$ cat src/rtl/elevator_call_scheduler_pkg.sv
// Shared types and constants for the elevator call scheduler (package elevator_pkg).
package elevator_pkg;

  typedef enum logic [1:0] {
    IDLE   = 2'd0,
    TRAVEL = 2'd1,
    DWELL  = 2'd2
  } state_t;

  localparam int DEF_NUM_FLOORS = 10;
  localparam int DEF_FLOOR_W    = 4;

  localparam logic DIR_UP   = 1'b1;
  localparam logic DIR_DOWN = 1'b0;

endpackage

$ cat src/rtl/elevator_next_floor_sel.sv
// Combinational SCAN search: nearest pending floor ahead in i_dir, else nearest
// floor on the other side with the direction flipped.
module elevator_next_floor_sel
  import elevator_pkg::*;
#(
  parameter int NUM_FLOORS = DEF_NUM_FLOORS,
  parameter int FLOOR_W    = DEF_FLOOR_W
) (
  input  logic [NUM_FLOORS-1:0] i_pending,
  input  logic [FLOOR_W-1:0]    i_cur,
  input  logic                  i_dir,
  output logic [FLOOR_W-1:0]    o_target,
  output logic                  o_valid,
  output logic                  o_new_dir
);

  logic               w_up_v;
  logic               w_dn_v;
  logic [FLOOR_W-1:0] w_up_t;
  logic [FLOOR_W-1:0] w_dn_t;

  // Scanning toward the car leaves the nearest hit as the last assignment.
  always_comb begin
    w_up_v = 1'b0;
    w_up_t = '0;
    for (int i = NUM_FLOORS - 1; i >= 0; i--) begin
      if (i_pending[i] && (i > int'(i_cur))) begin
        w_up_v = 1'b1;
        w_up_t = FLOOR_W'(i);
      end
    end
  end

  always_comb begin
    w_dn_v = 1'b0;
    w_dn_t = '0;
    for (int i = 0; i < NUM_FLOORS; i++) begin
      if (i_pending[i] && (i < int'(i_cur))) begin
        w_dn_v = 1'b1;
        w_dn_t = FLOOR_W'(i);
      end
    end
  end

  always_comb begin
    o_valid   = 1'b0;
    o_target  = '0;
    o_new_dir = i_dir;
    if (i_dir == DIR_UP) begin
      if (w_up_v) begin
        o_valid  = 1'b1;
        o_target = w_up_t;
      end else if (w_dn_v) begin
        o_valid   = 1'b1;
        o_target  = w_dn_t;
        o_new_dir = DIR_DOWN;
      end
    end else begin
      if (w_dn_v) begin
        o_valid  = 1'b1;
        o_target = w_dn_t;
      end else if (w_up_v) begin
        o_valid   = 1'b1;
        o_target  = w_up_t;
        o_new_dir = DIR_UP;
      end
    end
  end

endmodule

$ cat src/rtl/elevator_call_scheduler.sv
// SCAN call scheduler feeding an elevator car controller.
// Optional fire recall to floor 0 is built when SCHED_FIRE_RECALL_EN is defined.
module elevator_call_scheduler
  import elevator_pkg::*;
#(
  parameter int NUM_FLOORS   = DEF_NUM_FLOORS,
  parameter int FLOOR_W      = DEF_FLOOR_W,
  parameter int DWELL_CYCLES = 4
) (
  input  logic                  clk,
  input  logic                  rst,
  input  logic [NUM_FLOORS-1:0] call_btn,
  input  logic [FLOOR_W-1:0]    current_floor,
  input  logic                  moving,
`ifdef SCHED_FIRE_RECALL_EN
  input  logic                  fire_recall,
`endif
  output logic [FLOOR_W-1:0]    request_floor,
  output logic [NUM_FLOORS-1:0] pending,
  output logic                  door_open,
  output logic                  sched_dir,
  output logic                  busy,
  output state_t                dbg_state
);

  localparam int CNT_W = (DWELL_CYCLES < 2) ? 1 : $clog2(DWELL_CYCLES + 1);

  state_t                r_state;
  logic [FLOOR_W-1:0]    r_req;
  logic [NUM_FLOORS-1:0] r_pending;
  logic                  r_door;
  logic                  r_dir;
  logic                  r_busy;
  logic [CNT_W-1:0]      r_cnt;

  state_t                w_state_nx;
  logic [FLOOR_W-1:0]    w_req_nx;
  logic [NUM_FLOORS-1:0] w_pending_nx;
  logic [NUM_FLOORS-1:0] w_clear;
  logic                  w_door_nx;
  logic                  w_dir_nx;
  logic [CNT_W-1:0]      w_cnt_nx;

  logic                  w_cur_ok;
  logic [FLOOR_W-1:0]    w_sel_target;
  logic                  w_sel_valid;
  logic                  w_sel_dir;
  logic                  w_between;

  // Out-of-range positions are "no floor": no arrival, no clear, no wrap.
  assign w_cur_ok = (int'(current_floor) < NUM_FLOORS);

  elevator_next_floor_sel #(
    .NUM_FLOORS (NUM_FLOORS),
    .FLOOR_W    (FLOOR_W)
  ) u_sel (
    .i_pending (r_pending),
    .i_cur     (current_floor),
    .i_dir     (r_dir),
    .o_target  (w_sel_target),
    .o_valid   (w_sel_valid),
    .o_new_dir (w_sel_dir)
  );

  // A nearer call ahead of the car, short of the current target, steals the stop.
  assign w_between = (r_dir == DIR_UP) ? (w_sel_target < r_req) : (w_sel_target > r_req);

`ifdef SCHED_FIRE_RECALL_EN
  logic r_recall;
`endif

  always_comb begin
    w_state_nx = r_state;
    w_req_nx   = r_req;
    w_dir_nx   = r_dir;
    w_door_nx  = 1'b0;
    w_cnt_nx   = '0;
    w_clear    = '0;

    case (r_state)
      IDLE: begin
        w_req_nx = current_floor;
        if (w_cur_ok && r_pending[current_floor]) begin
          w_state_nx = DWELL;
        end else if (w_sel_valid) begin
          w_req_nx   = w_sel_target;
          w_dir_nx   = w_sel_dir;
          w_state_nx = TRAVEL;
        end
      end
      TRAVEL: begin
        if (w_cur_ok && (current_floor == r_req) && !moving) begin
          w_state_nx = DWELL;
        end else if (w_sel_valid && (w_sel_dir == r_dir) && w_between) begin
          w_req_nx = w_sel_target;
        end
      end
      DWELL: begin
        if (r_cnt == CNT_W'(DWELL_CYCLES)) begin
          w_state_nx = IDLE;
        end else begin
          w_cnt_nx  = r_cnt + 1'b1;
          w_door_nx = 1'b1;
        end
      end
      default: w_state_nx = IDLE;
    endcase

`ifdef SCHED_FIRE_RECALL_EN
    // First recall cycle forces travel to floor 0; afterwards the FSM runs on
    // an empty call set and the door is held open once parked.
    if (fire_recall) begin
      if (!r_recall) begin
        w_state_nx = TRAVEL;
        w_req_nx   = '0;
        w_door_nx  = 1'b0;
        w_cnt_nx   = '0;
      end else if (w_state_nx == IDLE) begin
        w_req_nx  = (r_state == IDLE) ? current_floor : r_req;
        w_door_nx = 1'b1;
      end
    end
`endif

    if ((w_state_nx == DWELL) && w_cur_ok) begin
      w_clear = NUM_FLOORS'(1) << current_floor;
    end
    w_pending_nx = (r_pending | call_btn) & ~w_clear;

`ifdef SCHED_FIRE_RECALL_EN
    if (fire_recall) begin
      w_pending_nx = '0;
    end
`endif
  end

  always_ff @(posedge clk) begin
    if (!rst) begin
      r_state   <= IDLE;
      r_req     <= '0;
      r_pending <= '0;
      r_door    <= 1'b0;
      r_dir     <= DIR_UP;
      r_busy    <= 1'b0;
      r_cnt     <= '0;
    end else begin
      r_state   <= w_state_nx;
      r_req     <= w_req_nx;
      r_pending <= w_pending_nx;
      r_door    <= w_door_nx;
      r_dir     <= w_dir_nx;
      r_busy    <= (w_state_nx != IDLE);
      r_cnt     <= w_cnt_nx;
    end
  end

`ifdef SCHED_FIRE_RECALL_EN
  always_ff @(posedge clk) begin
    if (!rst) begin
      r_recall <= 1'b0;
    end else begin
      r_recall <= fire_recall;
    end
  end
`endif

  assign request_floor = r_req;
  assign pending       = r_pending;
  assign door_open     = r_door;
  assign sched_dir     = r_dir;
  assign busy          = r_busy;
  assign dbg_state     = r_state;

endmodule

$ cat config.mk
export PLATFORM = asap7
export DESIGN_NAME = elevator_call_scheduler
export DESIGN_NICKNAME = d
export VERILOG_FILES = /design/src/rtl/elevator_call_scheduler_pkg.sv /design/src/rtl/elevator_next_floor_sel.sv /design/src/rtl/elevator_call_scheduler.sv
export SDC_FILE = /design/constraint.sdc
export NUM_CORES = 1
export LEC_CHECK = 0
export ABC_AREA = 1
export BUFFER_PORTS_ARGS = -buffer_cell BUFx2_ASAP7_75t_R
export CAP_MARGIN = 20
export CORE_MARGIN = 2
export CORE_UTILIZATION = 30
export CORNER = BC
export DETAILED_ROUTE_END_ITERATION = 8
export GPL_TIMING_DRIVEN = 0
export RECOVER_POWER = 50
export SKIP_LAST_GASP = 1
export SLEW_MARGIN = 25
export SYNTH_ARGS = -nofsm -noshare
export SYNTH_HDL_FRONTEND = slang
export SYNTH_SLANG_ARGS = --single-unit
$ cat constraint.sdc
# times in ps, capacitances in fF
create_clock -name clk -period 360 [get_ports clk]
set_input_delay 36 -clock clk [delete_from_list [all_inputs] [get_ports clk]]
set_output_delay 36 -clock clk [all_outputs]
set_load 3 [all_outputs]
==> results of run 1 <==
[worst max-delay path: stages, from the launching register on]
cell and delay, ps:
DFFHQNx1 59, NOR2x1 26, AOI21x1 21, NAND2x1 15, NOR2x2 14, AOI21x1 18, OAI21x1 18, XOR2x2 27
INVx2 6, AOI21x1 11, INVx2 7, AOI21x1 10, OAI21x1 17, INVx2 7, OAI21x1 20, NOR2x1 17
NOR2x2 9
[layout make-up]
class / count / area, um2 / share of cell area (%)
clock buffer: 3 / 0.219 / 0.574
sequential: 22 / 6.42 / 16.8
tap: 76 / 2.22 / 5.81
inverter: 61 / 2.86 / 7.50
buffer: 7 / 0.889 / 2.33
clock inverter: 1 / 0.0729 / 0.191
multi-input combinational: 210 / 23.1 / 60.5
timing repair buffer: 33 / 2.41 / 6.31
[flip-flops by register name (all words and copies together), names as in the netlist]
register / flops
busy: 1
sched_dir: 1
request_floor: 4
pending: 10
door_open: 1
dbg_state: 2
r_cnt: 3
[stage by stage]
stage / util (%) / power [uW] / hold WS, ps / worst slack, ps / cells
finish: 35.5 / 435 / 10.0 / 46.3 / 413
global route: 35.5 / 453 / 9.47 / 33.2 / 413
CTS: 35.5 / 439 / 9.86 / 47.7 / 413
detailed placement: 35.3 / 397 / 42.9 / 20.1 / 409
global placement: 35.3 / 396 / 41.7 / 19.9 / 409
floorplan: - / 357 / 38.8 / 57.6 / 300
[power groups by stage]
stage / Sequential (uW) / Combinational (uW) / Clock (uW)
final: 122 / 268 / 45.2
after global routing: 123 / 282 / 47.9
after global placement: 127 / 269 / 0
after detailed placement: 127 / 270 / 0
after CTS: 123 / 271 / 45.3
after floorplan: 125 / 232 / 0
[worst max-delay path by stage]
stage / end / slack (ps) / depth (start not counted)
floorplan: request_floor[1] / 58 / 18
global placement: request_floor[0] / 20 / 19
detailed placement: request_floor[1] / 20 / 21
CTS: request_floor[1] / 48 / 16
global route: request_floor[3] / 33 / 16
finish: request_floor[1] / 46 / 16
[logic make-up (layout without fill, tap and decap cells)]
| logic type | count (synthesis) | count (layout) | synth area share, % |
|---|---|---|---|
| xor+xnor | 3 | 3 | 1.45 |
| compound gates | 96 | 96 | 32.7 |
| buf+inv | 68 | 105 | 11.5 |
| flops | 22 | 22 | 19.3 |
| simple gates | 111 | 111 | 35.1 |
[routing by layer]
metal | track usage [%] | share of wire (%) | vias to the layer above
M1 | - | - | 1059
M2 | 9.74 | 41 | 1404
M3 | 9.12 | 50 | 92
M4 | 1.58 | 7.6 | 20
M5 | 0.723 | 1.9 | 0
M6 | 0 | 0 | 0
M7 | 0 | 0 | -
[layout by cell type (no fill, tap or decap)]
cell / count
INVx1: 49
BUFx2: 39
OAI21x1: 33
NOR2x1: 30
AOI21x1: 28
DFFHQNx1: 22
NAND2x1: 21
AO21x1: 13
NOR2x2: 12
AND2x2: 12
INVx2: 11
OR4x1: 9
OA211x2: 9
NAND2x2: 8
AND3x1: 7
OA21x2: 7
NAND3x1: 4
OR5x1: 3
AOI22x1: 3
BUFx6f: 2
AO22x1: 2
AND2x4: 2
INVx3: 2
XOR2x2: 2
NOR3x1: 2
BUFx12f: 1
BUFx4f: 1
AND5x1: 1
AOI211x1: 1
XNOR2x2: 1
==> summary.txt, run 1 <==
Critical path
  • Start point of the critical path: pending[7]
  • R2r setup slk: 46 ps
  • WS Path Type: register to register
  • Crit path launch type: register
  • Reg2Reg Depth: 16
  • Worst R2R End: request_floor[1]
  • Worst setup EP type: register
  • Worst reg2reg startpoint: pending[7]
  • Worst EP required: 391 ps
  • Data arrival, critical path: 345 ps
  • Crit-path max FO: 5

Cells and area
  • Post-route cell area: 38.1 um2
  • Share of layout cells above drive strength 1: 32.3%
  • N_diodes: 0
  • Layout fillers: 571
  • Nets: 355
  • Area Growth Syn to Fin: 14.5%

Yosys
  • Synth top area cells: DFFHQNx1, OAI21x1, AOI21x1
  • Top_reg_cell synth: DFFHQNx1
  • Post-Syn Area per Cell: 0.111 um2
  • Register area share after synthesis: 19.3%
  • Post-Syn Area: 33.3 um2
  • Flops & latches, synth: 22
  • Yosys warns: 1
  • Synthesized instance count: 300
  • Netlist cell types: 30
  • Most frequent cell after synthesis: INVx1
  • Synth async-reset ratio: 0%
  • Syn nets: 317
  • Top cell type's share of synthesized area: 19.3%
  • Area leader, netlist: DFFHQNx1
  • Post-synth top cells: INVx1, OAI21x1, NOR2x1, AOI21x1, DFFHQNx1

Power
  • Switch share: 48.7%
  • Combinational Power Share: 61.6%
  • Leakage: 0.0220 uW
  • VDD IR max: 2.16 mV
  • Seq pwr share: 28.0%
  • Power density cells: 11,400 nW/um2
  • Net Sw Power: 212 uW
  • Pint: 223 uW
  • Clock Power Share: 10.4%

Floorplan
  • I/O pin cnt: 36
  • Die area: 211 um2
  • # rows: 38
  • Die Wd: 14.5 um
  • CORE AREA: 107 um2
  • Die height: 14.5 um
  • Initial core utilization: 31.0%

STA
  • Fin crit share: 87.1%
  • Final Hold Vio Count: 0
  • Slew @ Worst Pin: 52.6 ps
  • RSZ-0062 raised after global routing: no
  • Final min period: 314 ps
  • Setup TNS: 0 ps
  • Slew margin rel.: 83.6%
  • Clock Skews: 3.17 ps
  • Slew Viols, Final: 0
  • Final setup viols: 0
  • Fmax: 3190 MHz

Routing
  • TritonRoute pass-1 iters: 2
  • DR WL M4: 57 um
  • Post-DR vias/cell: 6.23
  • DRC viols: 0
  • Drt total wl: 751 um
  • Vias: 2,575
  • Initial drt markers: 94
  • Final ANT Viol Nets: 0
  • M3 wire length: 373 um
  • WL per Instance: 1.82 um
  • Wl on M2: 305 um

Global routing
  • Gr ovfl total: 0
  • Tot GR Track Use: 4.40%
  • First-pass GRT wire length: 1250 um
  • Largest net degree at the start of global routing: 14
  • Vias in the first global route: 2,502

Worst hold path
  • Launch point of the worst hold path: rst
  • Hold Path Class: input pin to register
  • Hold Path End: door_open
  • Hold depth: 2

Status
  • Run status: finished clean

Placement
  • DP Wirelength: 645 um
  • Placer Congestion: 0.548
  • Post-DP Area: 37.9 um2
  • Port bufs: 33

Clocking
  • Hold-fix buffers, CTS: 0
  • Post_cts resized: 0
  • Later-pin clock latency in the skew report: 37 ps
  • Root Buffer: BUFx2
  • Max Root-Sink Buffers: 2
  • H-tree depth: 1
  • Clock transition at the registers of the reported paths: 31 ps
  • TritonCTS Buffers: 3
  • # Post-CTS Setup Buffers: 0
  • CTS tree: done
  • CTS sink cnt: 22

Flow run
  • Total of max-cap violations: 0
(Power assumes the default switching activity.)
==> run 2: changes to the inputs <==
- ABC_AREA: 1 -> not set
==> summary.txt, run 2 <==
Placement
  • Placer Congestion: 0.580
  • Port bufs: 32
  • Placed cell count: 366
  • Dpl ws: 0.827 ps
  • DP Wirelength: 632 um

Cells and area
  • Register area: 6.42 um2
  • Layout fillers: 530
  • Most frequent cells in the layout: BUFx2, INVx1, AO21x1
  • Area Growth Syn to Fin: 15.0%
  • Max reg flops: 10
  • Nets: 316
  • N_diodes: 0
  • Commonest non-fill, non-tap cell in the layout: BUFx2
  • Share of layout cells above drive strength 1: 38.0%
  • Fin cells: 369
  • Final Util: 36.4%
  • Area of the multi-input gates: 21.7 um2

Status
  • Run status: finished clean

Yosys
  • Synth top area cells: DFFHQNx1, AO21x1, OA21x2
  • Top cell type's share of synthesized area: 20.8%
  • Netlist cell types: 39
  • Area leader, netlist: DFFHQNx1
  • Syn nets: 279
  • Post-synthesis simple-gate area fraction: 26.5%
  • Post-Syn Area: 30.9 um2
  • Synth async-reset ratio: 0%
  • Largest family of logic cells by synthesized area: compound AO/OA/AOI/OAI gates
  • Flops & latches, synth: 22
  • Register area share after synthesis: 20.8%
  • Post-synthesis compound-gate area fraction: 40.0%
  • Yosys warns: 1
  • Area share of fa/ha/maj cells after synthesis: 0%
  • Post-Syn Area per Cell: 0.118 um2
  • Xor/xnor share of the synthesized area: 3.73%
  • Top_reg_cell synth: DFFHQNx1
  • Synthesized instance count: 262
  • Post-synth top cells: AO21x1, INVx1, DFFHQNx1, NAND2x1

Critical path
  • Crit path launch type: register
  • Slowest cell delay on critical path: 51 ps
  • Worst EP required: 395 ps
  • Reg2Reg Depth: 12
  • Crit-path max FO: 7
  • CP cell instances: OR5x1 -> BUFx2 -> INVx1 -> OR5x1 -> AO32x1 -> AO32x2 -> XNOR2x1 -> OR4x1 -> AO32x1 -> BUFx6f -> AO221x1 -> OA211x2
  • Worst R2R End: request_floor[1]
  • Worst reg2reg startpoint: pending[1]
  • R2r setup slk: 27 ps
  • Worst setup EP type: register
  • Start point of the critical path: pending[1]
  • Buf+Inv Stages, Crit Path: 3
  • WS Path Type: register to register
  • Data arrival, critical path: 367 ps
  • Slowest stage cell, crit path: DFFHQNx1
  • Top delay family on crit path: compound AO/OA/AOI/OAI gates

Routing
  • DR WL M4: 63 um
  • TritonRoute pass-1 iters: 3
  • Post-DR vias/cell: 7.07
  • WL per Instance: 2.07 um
  • Final ANT Viol Nets: 0
  • Vias: 2,608
  • DRC viols: 0
  • Wl on M2: 315 um
  • Initial drt markers: 57
  • M3 wire length: 375 um
  • Drt total wl: 763 um

Clocking
  • TritonCTS Buffers: 3
  • Clock transition at the registers of the reported paths: 28 ps
  • CTS tree: done
  • H-tree depth: 1
  • Max Root-Sink Buffers: 2
  • Post_cts resized: 0
  • Later-pin clock latency in the skew report: 36 ps
  • # Post-CTS Setup Buffers: 0
  • Root Buffer: BUFx2
  • CTS sink cnt: 22
  • Hold-fix buffers, CTS: 0

Global routing
  • Tot GR Track Use: 4.66%
  • Largest net degree at the start of global routing: 12
  • Vias in the first global route: 2,337
  • First-pass GRT wire length: 1230 um
  • Gr ovfl total: 0

Worst hold path
  • Launch point of the worst hold path: call_btn[2]
  • Hold depth: 2
  • Hold Path Class: input pin to register
  • Hold Path End: pending[2]

STA
  • Final setup viols: 0
  • Final Hold Vio Count: 0
  • Setup TNS: 0 ps
  • Fmax: 3010 MHz
  • Fin crit share: 92.4%
  • Slew margin rel.: 81.7%
  • Slew Viols, Final: 0
  • Clock Skews: 3.27 ps
  • Final min period: 333 ps
  • Hold Slack: 17.5 ps
  • RSZ-0062 raised after global routing: no
  • Final worst setup slack: 27.4 ps
  • Slew @ Worst Pin: 58.7 ps

Floorplan
  • # rows: 36
  • Initial core utilization: 31.6%
  • I/O pin cnt: 36
  • Die Wd: 14.1 um
  • Die height: 14.1 um
  • Die area: 200 um2
  • CORE AREA: 97.6 um2

Power
  • Leakage: 0.0204 uW
  • Power density cells: 11,600 nW/um2
  • VDD IR max: 3.32 mV

Flow run
  • Total of max-cap violations: 0
## run 2: cell count changes in the layout (fill, tap and decap cells not counted), moves of 8 or more
cell / before / now
INVx2: 11 / 1
AO21x1: 13 / 23
NOR2x1: 30 / 14
INVx1: 49 / 24
OAI21x1: 33 / 4
OR3x1: 0 / 19
NAND2x2: 8 / 0
NOR2x2: 12 / 0
AOI21x1: 28 / 11
OR2x2: 0 / 8
OA21x2: 7 / 19
## run 2: cell type report
type	instances	share of cell area, %
clock buffer	3	0.616
tap	72	5.91
inverter	25	3.12
buffer	16	4.60
multi-input combinational	199	61.1
sequential	22	18.1
timing repair buffer	32	6.57
## run 2: worst reg2reg max path: stages, from the launching register on
cell and delay, ps:
DFFHQNx1 51, OR5x1 19, BUFx2 20, INVx1 14, OR5x1 38, AO32x1 26
AO32x2 33, XNOR2x1 21, OR4x1 24, AO32x1 24, BUFx6f 16, AO221x1 21
OA211x2 26
## run 2: worst max path at each step
stage | endpoint | cells past startpoint
detailed placement | request_floor[1] | 14
CTS | request_floor[2] | 12
global placement | request_floor[1] | 14
floorplan | request_floor[2] | 13
global route | request_floor[2] | 12
finish | request_floor[1] | 12
## run 2: logic make-up after synthesis
| family | after synthesis |
|---|---|
| AOI/OAI and AO/OA | 103 |
| xor gates and xnor gates | 7 |
| DFF | 22 |
| and+or+nand+nor | 89 |
| buffers and inverters | 41 |
## run 2: stage by stage
stage | area (um2) | power, uW
floorplan | 30.9 | 338
global placement | 35.3 | 376
detailed placement | 35.3 | 377
CTS | 35.5 | 415
global route | 35.5 | 428
finish | 35.5 | 413
## run 2: power by group
part / switching [uW] / total [uW] / internal (uW)
sequential: 13.0 / 125 / 112
combinational: 128 / 249 / 121
clock: 27.7 / 39.1 / 11.5
## run 2: layer usage
metal	GRT usage [%]	share of wire (%)	vias to the layer above
M7	0	0	-
M6	0	0	0
M5	0.469	1.2	0
M4	2.05	8.3	15
M3	9.60	49	114
M2	10.4	41	1453
M1	-	-	1026
